### src/rtl/rps_match_master.sv
// Rock-paper-scissors match sequencer: gathers the player move, generates an opponent move,
// hands both to an external evaluator, then tallies verdicts until one side reaches the target.
module rps_match_master (
    input  logic       clk,
    input  logic       reset,
    input  logic       new_match,
    input  logic [2:0] target_cfg,
    input  logic       p1_valid,
    input  logic [1:0] p1_move_in,
    input  logic       force_en,
    input  logic [1:0] force_move,
    output logic       eval_start,
    output logic [1:0] p1_move_out,
    output logic [1:0] p2_move_out,
    input  logic [1:0] result_in,
    input  logic       result_valid,
    output logic [2:0] p1_score,
    output logic [2:0] p2_score,
    output logic [3:0] round_cnt,
    output logic       match_done,
    output logic [1:0] match_winner,
    output logic       busy,
    output logic       err_invalid,
    output logic       err_timeout
);

    localparam logic [2:0] S_IDLE  = 3'd0;
    localparam logic [2:0] S_ISSUE = 3'd1;
    localparam logic [2:0] S_WAIT  = 3'd2;
    localparam logic [2:0] S_TALLY = 3'd3;
    localparam logic [2:0] S_DONE  = 3'd4;

    logic [2:0] r_state;
    logic [7:0] r_lfsr;
    logic [2:0] r_target;
    logic [3:0] r_timer;
    logic [1:0] r_result;
    logic [1:0] r_p1_move;
    logic [1:0] r_p2_move;
    logic [2:0] r_p1_score;
    logic [2:0] r_p2_score;
    logic [3:0] r_round;
    logic [1:0] r_winner;
    logic       r_err_inv;
    logic       r_err_to;

    logic [1:0] w_opp_move;
    logic [2:0] w_p1_next;
    logic [2:0] w_p2_next;
    logic       w_lfsr_fb;

    assign w_lfsr_fb  = r_lfsr[7] ^ r_lfsr[5] ^ r_lfsr[4] ^ r_lfsr[3];
    // A forced 11 passes straight through; only the pseudo-random source is folded onto stone.
    assign w_opp_move = force_en ? force_move
                                 : ((r_lfsr[1:0] == 2'b11) ? 2'b00 : r_lfsr[1:0]);

    // Scores are clamped at the target so they can never wrap.
    assign w_p1_next = ((r_result == 2'b01) && (r_p1_score < r_target)) ? r_p1_score + 3'd1 : r_p1_score;
    assign w_p2_next = ((r_result == 2'b10) && (r_p2_score < r_target)) ? r_p2_score + 3'd1 : r_p2_score;

    always_ff @(posedge clk or posedge reset) begin
        if (reset) begin
            r_lfsr <= 8'hA5;
        end else begin
            r_lfsr <= {r_lfsr[6:0], w_lfsr_fb};
        end
    end

    always_ff @(posedge clk or posedge reset) begin
        if (reset) begin
            r_state    <= S_IDLE;
            r_target   <= 3'd3;
            r_timer    <= 4'd0;
            r_result   <= 2'b00;
            r_p1_move  <= 2'b00;
            r_p2_move  <= 2'b00;
            r_p1_score <= 3'd0;
            r_p2_score <= 3'd0;
            r_round    <= 4'd0;
            r_winner   <= 2'b00;
            r_err_inv  <= 1'b0;
            r_err_to   <= 1'b0;
        end else if (new_match) begin
            r_state    <= S_IDLE;
            r_target   <= (target_cfg == 3'd0) ? 3'd1 : target_cfg;
            r_p1_score <= 3'd0;
            r_p2_score <= 3'd0;
            r_round    <= 4'd0;
            r_winner   <= 2'b00;
            r_err_inv  <= 1'b0;
            r_err_to   <= 1'b0;
        end else begin
            case (r_state)
                S_IDLE: begin
                    if (p1_valid) begin
                        if (p1_move_in == 2'b11) begin
                            r_err_inv <= 1'b1;
                        end else begin
                            r_p1_move <= p1_move_in;
                            r_p2_move <= w_opp_move;
                            r_state   <= S_ISSUE;
                        end
                    end
                end
                S_ISSUE: begin
                    r_timer <= 4'd0;
                    r_state <= S_WAIT;
                end
                S_WAIT: begin
                    // A verdict arriving on the last allowed cycle wins over the timeout.
                    if (result_valid) begin
                        r_result <= result_in;
                        r_state  <= S_TALLY;
                    end else if (r_timer == 4'd15) begin
                        r_err_to <= 1'b1;
                        r_state  <= S_IDLE;
                    end else begin
                        r_timer <= r_timer + 4'd1;
                    end
                end
                S_TALLY: begin
                    r_p1_score <= w_p1_next;
                    r_p2_score <= w_p2_next;
                    if (r_round != 4'd15) begin
                        r_round <= r_round + 4'd1;
                    end
                    if (r_result == 2'b11) begin
                        r_err_inv <= 1'b1;
                    end
                    if (w_p1_next == r_target) begin
                        r_winner <= 2'b01;
                        r_state  <= S_DONE;
                    end else if (w_p2_next == r_target) begin
                        r_winner <= 2'b10;
                        r_state  <= S_DONE;
                    end else begin
                        r_state <= S_IDLE;
                    end
                end
                S_DONE: begin
                    r_state <= S_DONE;
                end
                default: begin
                    r_state <= S_IDLE;
                end
            endcase
        end
    end

    assign eval_start   = (r_state == S_ISSUE);
    assign busy         = (r_state == S_ISSUE) || (r_state == S_WAIT) || (r_state == S_TALLY);
    assign match_done   = (r_state == S_DONE);
    assign p1_move_out  = r_p1_move;
    assign p2_move_out  = r_p2_move;
    assign p1_score     = r_p1_score;
    assign p2_score     = r_p2_score;
    assign round_cnt    = r_round;
    assign match_winner = r_winner;
    assign err_invalid  = r_err_inv;
    assign err_timeout  = r_err_to;

endmodule

### config.mk
export PLATFORM = asap7
export DESIGN_NAME = rps_match_master
export DESIGN_NICKNAME = d
export VERILOG_FILES = /design/src/rtl/rps_match_master.sv
export SDC_FILE = /design/constraint.sdc
export NUM_CORES = 1
export LEC_CHECK = 0
export CAP_MARGIN = 40
export CORE_AREA = 1.2 1.2 11.4 11.6
export CORNER = WC
export DETAILED_ROUTE_END_ITERATION = 12
export DIE_AREA = 0 0 12.6 12.8
export DONT_BUFFER_PORTS = 1
export SETUP_SLACK_MARGIN = 30.0
export SYNTH_ARGS = -nofsm -noshare
export SYNTH_HDL_FRONTEND = slang
export SYNTH_SLANG_ARGS = --single-unit
### constraint.sdc
# times in ps, capacitances in fF
create_clock -name clk -period 1010 [get_ports clk]
set_input_delay 252.5 -clock clk [delete_from_list [all_inputs] [get_ports clk]]
set_output_delay 252.5 -clock clk [all_outputs]
set_load 0.5 [all_outputs]
==> results_dict.tcl, run 1 <==
set metrics [dict create \
    status "completed" \
    synth_ff_type "DFFASRHQNx1" \
    rr_startpoint "r_state[2]" \
    relSlewSlack_pct 31.6 \
    worst_ep_required_time_ps 758 \
    clock_sinks 38 \
    min_from "r_lfsr[6]" \
    die-width_microns 12.6 \
    rrSetupSlack_ps 552 \
    seq_area_frac_synth_pct 47.7 \
    ys_seq_elements 38 \
    p_switching_uw 22.9 \
    ant_nets 0 \
    r2r_end "r_timer[1]" \
    netlist_instances 218 \
    p_comb_share_pct 25.4 \
    cp-start-kind "flop" \
    cts_resized 0 \
    ctsLongestPathBuffers 2 \
    hold_buffers 0 \
    globalplace.congestion 0.537 \
    vias 2025 \
    r2r_cells 6 \
    cts.clk_slew.worst_paths_ps 58 \
    hold_violations 0 \
    cp.depth 3 \
    start_util_pct 29.8 \
    portBuffers 0 \
    synth_largest_area_cell "DFFASRHQNx1" \
    grt_max_degree 32 \
    drv_cap 0 \
    synth_top_area_share_pct 47.7 \
    antenna_cells 0 \
    crit_chain "INVx3, OR3x1, INVx1" \
    clkPwrFrac_pct 26.7 \
    path_class "flop to output port" \
    areaGrowthSynthToFinish_pct 13.5 \
    p_int_uw 40.4 \
    path_buf_inv 2 \
    crit_slowest_cell "DFFASRHQNx1" \
    post-dp-hpwl_microns 454 \
    synth.distinct_cells 27 \
    drt_iter0_markers 53 \
    grt_pass1_vias 1825 \
    power_frac_seq_pct 47.9 \
    ys_warn_count 1 \
    critPathMaxStageDelay_ps 137 \
    synth-async-reset-ratio_pct 100 \
    grtUsageTotal_pct 4.43 \
    power_density_nw_per_um2 1850 \
    drc 0 \
    hold_ws_ps 63.5 \
    finalSetupTns_ps 0 \
    fin_crit_sh_pct 57.0 \
    tritoncts "done" \
    dr.pass1.iters 2 \
    p_leak_nw 312 \
    via_per_inst 6.08 \
    crit_family "flip-flops" \
    drive_gt1_share_pct 23.2 \
    synth_area_sq_um 30.2 \
    cts_buffers 5 \
    wirelength_microns 586 \
    post_drt_wl_per_cell_microns 1.76 \
    crit_arrival_ps 323 \
    core.rowCount 37 \
    grt_pass1_wl_microns 929 \
    endpoint_kind "output port" \
    ctsHtreeMaxLevel 2 \
    syn_area_per_cell_sq_um 0.139 \
    core_area_sq_um 101 \
    crit_fanout 7 \
    worst_slew_pin_slew_ps 219 \
    ios 36 \
    dieHeight_microns 12.8 \
    grt-ovfl-total 0 \
    rsz0062_at_grt "false" \
    period_needed_ps 575 \
    yosysMostFrequentCell "INVx1" \
    clock.fmax_mhz 1740 \
    cts_root_buf "BUFx2" \
    synth_common_cells "INVx1 (43), DFFASRHQNx1 (38), AO21x1 (21), OA21x2 (21), NAND2x1 (14)" \
    hold_end "r_lfsr[7]" \
    clock_latency_ps 79 \
    finalSetupViolCount 0 \
    hold_class "flop to flop" \
    ir_drop_uv 512 \
    slew_violations 0 \
    die-area_sq_um 161 \
    nFillCells 498 \
    fin_nets 273 \
    cts_setup_buffers 0 \
    skew_ps 9.38 \
    min_path_cells 1 \
    swShare_pct 36.0 \
    synth_area_leaders "DFFASRHQNx1 (48%), OA21x2 (7.1%), INVx1 (6.2%), AO21x1 (6.1%), XNOR2x2 (4.8%)" \
]
[logic make-up (layout without fill, tap and decap cells)]
kind of cell               after synthesis  in the layout  synth area share, %
buffers and inverters                   49             53                 7.72
xor gates and xnor gates                11             11                 5.84
adders and majority gates                2              2                0.868
AOI/OAI and AO/OA                       60             60                 20.4
other                                    1             38                0.145
DFF                                     38             38                 47.7
and+or+nand+nor                         57             57                 17.4
[sequential cells by signal, summed over array words and instances (netlist names)]
name	cells
r_lfsr	8
r_timer	4
round_cnt	4
p1_score	3
p2_score	3
r_state	3
r_target	3
match_winner	2
p1_move_out	2
p2_move_out	2
r_result	2
err_invalid	1
err_timeout	1
[final cells by class]
type,count,area [sq um],share of cell area (%)
clock inverters,2,0.160,0.467
tie cells,38,1.66,4.84
clock buffers,6,0.437,1.27
well taps,74,2.16,6.29
multi-input cells,130,13.4,39.2
repair buffers,1,0.0729,0.212
flip-flops and latches,38,14.4,42.0
inverters,44,1.97,5.74
[worst max path at each step]
stage / start / end / slack (ps)
after floorplan: reset / r_lfsr[0] / 509
after global placement: new_match / r_state[0] / 469
after detailed placement: new_match / r_state[0] / 465
after CTS: r_state[2] / eval_start / 431
after global routing: r_state[2] / eval_start / 417
final: r_state[2] / eval_start / 435
[per-stage QoR]
step                      std cells  utilization, %  instance area [sq um]  worst slack, ps  power, mW
final                           333            33.8                   34.3              435     0.0636
after global routing            333            33.8                   34.3              417     0.0669
after global placement          325            33.2                   33.7              469     0.0472
after CTS                       333            33.8                   34.3              431     0.0643
after floorplan                 255               -                   31.8              509     0.0456
after detailed placement        325            33.2                   33.7              465     0.0474
[cells in the final DEF (no fill, tap or decap)]
master	instances
NAND2x1	14
NOR2x1	5
XNOR2x2	9
AND4x1	5
AND3x1	11
OR2x2	1
OAI21x1	3
AND4x2	1
INVx2	1
NOR3x1	1
INVx3	2
INVx4	1
XOR2x2	2
AOI22x1	1
AOI211x1	1
OR2x4	1
OA21x2	21
DFFASRHQNx1	38
MAJx2	2
OA211x2	8
OR4x1	4
BUFx2	7
AOI21x1	5
INVx1	42
TIEHIx1	38
AO21x1	21
OR3x1	10
AND2x2	4
[power groups by stage]
stage	clock, mW	combinational, mW	sequential (mW)
after CTS	0.0177	0.0162	0.0305
after global routing	0.0189	0.0173	0.0307
after global placement	0	0.0160	0.0312
after floorplan	0	0.0151	0.0304
after detailed placement	0	0.0162	0.0313
final	0.0170	0.0161	0.0305
[per-layer routing]
metal | track usage (%) | wire length (microns) | vias to the layer above
M7 | 0 | 0 | -
M1 | - | - | 759
M2 | 9.42 | 226 | 1154
M5 | 1.95 | 37 | 0
M3 | 8.52 | 275 | 88
M6 | 0 | 0 | 0
M4 | 1.89 | 47 | 24
Note: power is estimated with default switching activity, not from simulation.
==> inputs of run 2 (changes only) <==
==> constraint.sdc (replaced) <==
# times in ps, capacitances in fF
create_clock -name clk -period 560 [get_ports clk]
set_input_delay 140 -clock clk [delete_from_list [all_inputs] [get_ports clk]]
set_output_delay 140 -clock clk [all_outputs]
set_load 0.5 [all_outputs]
==> run 2 against run 1 <==
Sequential power up 79%. First-iteration DRC count shrank 49%. Cell area up 0.89%. Critical path depth is the same. Sequential cell count unchanged. Clock-buffer cell count up 1. Combinational power increased by 80%. Total power rose by 93%. Routed wire length is 3.2% lower. Clock skew shrank 0.11 ps. Largest cell class unchanged.
==> results_dict.tcl, run 2 (synthesized netlist as in run 1, its figures left out) <==
set metrics [dict create \
    status "completed" \
    crit_slowest_cell "DFFASRHQNx1" \
    final_cell_mix "INVx1 (42), DFFASRHQNx1 (38), TIEHIx1 (38)" \
    nFillCells 496 \
    finalSetupViolCount 0 \
    clock.fmax_mhz 2170 \
    crit_chain "INVx3, OR3x1, INVx1" \
    drt_iter0_markers 27 \
    areaGrowthSynthToFinish_pct 14.5 \
    busiest_layer "M2" \
    drv_cap 0 \
    p_comb_share_pct 23.5 \
    ctsHtreeMaxLevel 2 \
    dieHeight_microns 12.8 \
    clock_sinks 38 \
    crit_arrival_ps 320 \
    critPathMaxStageDelay_ps 133 \
    drc 0 \
    core.rowCount 37 \
    drive_gt1_share_pct 23.5 \
    ios 36 \
    via_per_inst 6.06 \
    skew_ps 9.28 \
    grtUsagem3_pct 8.57 \
    start_util_pct 29.8 \
    dr.pass1.iters 4 \
    regMostFlops "r_lfsr" \
    core_area_sq_um 101 \
    period_needed_ps 460 \
    grt_max_degree 26 \
    path_class "flop to output port" \
    tritoncts "done" \
    die-width_microns 12.6 \
    grt-ovfl-total 0 \
    wirelength_microns 567 \
    power_frac_seq_pct 44.5 \
    hold_class "primary input to flop" \
    m4_usage_pct 1.91 \
    worst_slew_pin_slew_ps 176 \
    worst_ep_required_time_ps 420 \
    grt_pass1_wl_microns 951 \
    relSlewSlack_pct 44.9 \
    ctsLongestPathBuffers 2 \
    cp-start-kind "flop" \
    fin_crit_sh_pct 82.2 \
    finalSetupTns_ps 0 \
    clkPwrFrac_pct 32.1 \
    power.total_uw 123 \
    post_drt_wl_per_cell_microns 1.70 \
    antenna_cells 0 \
    portBuffers 0 \
    grtUsageTotal_pct 4.45 \
    swShare_pct 33.5 \
    rsz0062_at_grt "false" \
    grt_pass1_vias 1890 \
    p_leak_nw 318 \
    power_density_nw_per_um2 3550 \
    vias 2023 \
    cts_setup_buffers 0 \
    endpoint_kind "output port" \
    post-dp-hpwl_microns 442 \
    cts_resized 0 \
    globalplace.congestion 0.541 \
    fin_nets 274 \
    die-area_sq_um 161 \
    cts_root_buf "BUFx2" \
    hold_buffers 0 \
    slew_violations 0 \
    hold_violations 0 \
    p_switching_uw 41.3 \
    grt.m2_usage_pct 9.83 \
    layout_commonest_cell "INVx1" \
    ant_nets 0 \
    hold_ws_ps 32.8 \
    clock_latency_ps 80 \
    crit_fanout 7 \
    largest_reg_flops 8 \
    cts_buffers 5 \
    ir_drop_uv 1020 \
    p_int_uw 81.4 \
    cts.clk_slew.worst_paths_ps 59 \
]
## run 2: layer usage
layer / vias to the layer above / wire length, microns
M3: 113 / 267
M4: 30 / 48
M2: 1119 / 223
M5: 0 / 28
M1: 761 / -
M7: - / 0
M6: 0 / 0
## run 2: worst paths after layout
check / startpoint / endpoint / slack [ps] / cells after the start
min in group asynchronous: reset / p1_score[0] / 64 / 1
max in group asynchronous: reset / err_timeout / 347 / 2
worst min-delay path: new_match / round_cnt[3] / 33 / 1
worst min register to register: r_lfsr[6] / r_lfsr[7] / 60 / 1
worst max-delay path: r_state[2] / eval_start / 100 / 3
worst max register to register: r_state[0] / r_timer[1] / 112 / 6
## run 2: worst max-delay path: cells and delay by family (launching register included)
kind / cells / cell delay [ps]
DFF: 1 / 133
and+or+nand+nor: 1 / 54
buffers and inverters: 2 / 55
## run 2: layout make-up
class	count	area, sq um	share of cell area, %
Tap cell	74	2.16	6.23
Clock buffer	7	0.744	2.15
Inverter	44	1.97	5.69
Tie cell	38	1.66	4.80
Multi-Input combinational cell	130	13.4	38.8
Clock inverter	1	0.0875	0.253
Timing Repair Buffer	2	0.146	0.421
Sequential cell	38	14.4	41.6
## run 2: power by group through the flow
stage | Sequential, mW | Combinational, mW | Clock, mW
after floorplan | 0.0548 | 0.0271 | 0
after global placement | 0.0561 | 0.0288 | 0
after detailed placement | 0.0561 | 0.0289 | 0
after CTS | 0.0548 | 0.0290 | 0.0404
after global routing | 0.0553 | 0.0310 | 0.0423
final | 0.0547 | 0.0289 | 0.0394
## run 2: stage by stage
stage          cell area (sq um)  setup slack [ps]  util (%)  cells
3_5_place_dp                33.8               121      33.3    326
2_1_floorplan               31.8               141         -    255
6_report                    34.6              99.8      34.1    334
4_1_cts                     34.6              95.4      34.1    334
5_1_grt                     34.6              82.8      34.1    334
3_3_place_gp                33.8               129      33.3    326
==> inputs of run 3 (changes only) <==
==> constraint.sdc (replaced) <==
# times in ps, capacitances in fF
create_clock -name clk -period 380 [get_ports clk]
set_input_delay 95 -clock clk [delete_from_list [all_inputs] [get_ports clk]]
set_output_delay 95 -clock clk [all_outputs]
set_load 0.5 [all_outputs]
==> run 3 against run 2 <==
The flow now finishes with violations (negative setup slack). Register-to-register slack got worse by 140 ps. First-iteration DRC count increased by 100%. Combinational power increased by 110%. Critical path depth increased by 1. Global-route usage increased by 0.37 points. Cell area increased by 12%. Clock-buffer cell count decreased by 1. Sequential share of layout area decreased by 4.4 points. Clock power increased by 20%. Worst setup slack got worse by 140 ps. Sequential power increased by 40%. Critical endpoint unchanged.
==> results_dict.tcl, run 3 (synthesized netlist as in run 1, its figures left out) <==
set metrics [dict create \
    status "complete, but fails checks" \
    violations "negative setup slack" \
    drt_iter0_markers 54 \
    p_switching_uw 66.4 \
    worst_slew_pin_slew_ps 153 \
    post_drt_wl_per_cell_microns 1.65 \
    p_comb_share_pct 32.6 \
    cts_root_buf "BUFx2" \
    m4_usage_pct 2.25 \
    final_cell_mix "DFFASRHQNx1 (38), TIEHIx1 (38), INVx1 (36), BUFx2 (36)" \
    hold_class "primary input to asynchronous set/reset pin" \
    grt_pass1_vias 2131 \
    post-dp-hpwl_microns 480 \
    drc 0 \
    antenna_cells 0 \
    grtUsageTotal_pct 4.82 \
    rrSetupSlack_ps -24 \
    ir_drop_uv 1650 \
    power_density_nw_per_um2 4750 \
    clock.fmax_mhz 2400 \
    drive_gt1_share_pct 38.8 \
    rsz0062_at_grt "true" \
    largest_reg_flops 8 \
    pre_cts_ws_ps -16.1 \
    crit_arrival_ps 321 \
    die-area_sq_um 161 \
    dr.pass1.iters 4 \
    final_cells 381 \
    cp-start-kind "flop" \
    worst_ep_required_time_ps 285 \
    crit_end "eval_start" \
    fin_crit_sh_pct 110 \
    clock_latency_ps 81 \
    via_per_inst 5.93 \
    fin_ws_ps -36.3 \
    grt_pass1_wl_mm 1.03 \
    rr_startpoint "r_target[2]" \
    core_area_sq_um 101 \
    ant_nets 0 \
    skew_ps 8.80 \
    power_frac_seq_pct 41.8 \
    clkPwrFrac_pct 25.7 \
    vias 2258 \
    wirelength_microns 627 \
    hold_violations 0 \
    post-route-util_pct 38.2 \
    period_needed_ps 416 \
    start_util_pct 29.8 \
    areaGrowthSynthToFinish_pct 28.1 \
    dp.cells 359 \
    ctsHtreeMaxLevel 2 \
    ios 36 \
    core.rowCount 37 \
    tritoncts "done" \
    fin_nets 321 \
    path_class "flop to output port" \
    power.total_uw 184 \
    finalSetupViolCount 13 \
    finalSetupTns_ps -214 \
    grt_max_degree 22 \
    p_leak_nw 421 \
    globalplace.congestion 0.546 \
    slew_violations 0 \
    drv_cap 0 \
    swShare_pct 36.1 \
    dieHeight_microns 12.8 \
    p_int_uw 117 \
    crit_fanout 4 \
    cts_buffers 5 \
    ctsLongestPathBuffers 2 \
    busiest_layer "M2" \
    cts.clk_slew.worst_paths_ps 60 \
    grt-ovfl-total 0 \
    grt.m2_usage_pct 10.7 \
    relSlewSlack_pct 52.0 \
    grtUsagem3_pct 9.23 \
    clock_sinks 38 \
    endpoint_kind "output port" \
    cp-startpoint "r_state[1]" \
    portBuffers 0 \
    r2r_cells 5 \
    regMostFlops "r_lfsr" \
    die-width_microns 12.6 \
    r2r_end "p2_score[1]" \
]
-- run 3: cell type report --
class	count	area, sq um
Tap cell	74	2.16
Fill cell	522	62.7
Inverter	44	2.07
Sequential cell	38	14.4
Timing Repair Buffer	49	4.02
Multi-Input combinational cell	130	13.8
Clock buffer	6	0.437
Tie cell	38	1.66
Clock inverter	2	0.160
-- run 3: repair_timing --
action / 4_1_cts / 5_1_grt
setup endpoints to repair: 23 / 34
endpoints found under the hold margin: 4 / 0
hold buffers: 1 / 0
pin swaps: 11 / 7
gates resized for setup: 20 / 9
setup buffers: 7 / 6
-- run 3: how the worst min path moves through the flow --
stage,from,endpoint
finish,reset,round_cnt[2]
global route,p1_move_in[0],p1_move_out[0]
CTS,p1_move_in[0],p1_move_out[0]
floorplan,r_lfsr[2],r_lfsr[3]
global placement,r_lfsr[2],r_lfsr[3]
detailed placement,r_lfsr[2],r_lfsr[3]
-- run 3: metrics by stage --
stage / hold WS, ps / area (sq um)
after floorplan: 67.2 / 31.9
after global placement: 67.6 / 36.3
after detailed placement: 69.4 / 36.3
after CTS: 10.9 / 38.0
after global routing: 3.86 / 38.7
final: 9.88 / 38.7
-- run 3: power groups by stage --
stage | Sequential (mW) | Combinational, mW | Clock (mW)
detailed placement | 0.0789 | 0.0549 | 0
CTS | 0.0768 | 0.0584 | 0.0476
floorplan | 0.0808 | 0.0399 | 0
global route | 0.0773 | 0.0639 | 0.0511
global placement | 0.0789 | 0.0543 | 0
finish | 0.0768 | 0.0599 | 0.0472
-- run 3: metal layers --
metal | vias up | wire (microns)
M1 | 855 | -
M2 | 1266 | 241
M3 | 109 | 295
M4 | 28 | 66
M5 | 0 | 25
M6 | 0 | 0
M7 | - | 0
-- run 3: worst max-delay path: stages, from the launching register on --
cell	delay (ps)
DFFASRHQNx1	111
INVx1	26
BUFx3	32
OR3x1	53
INVx2	20
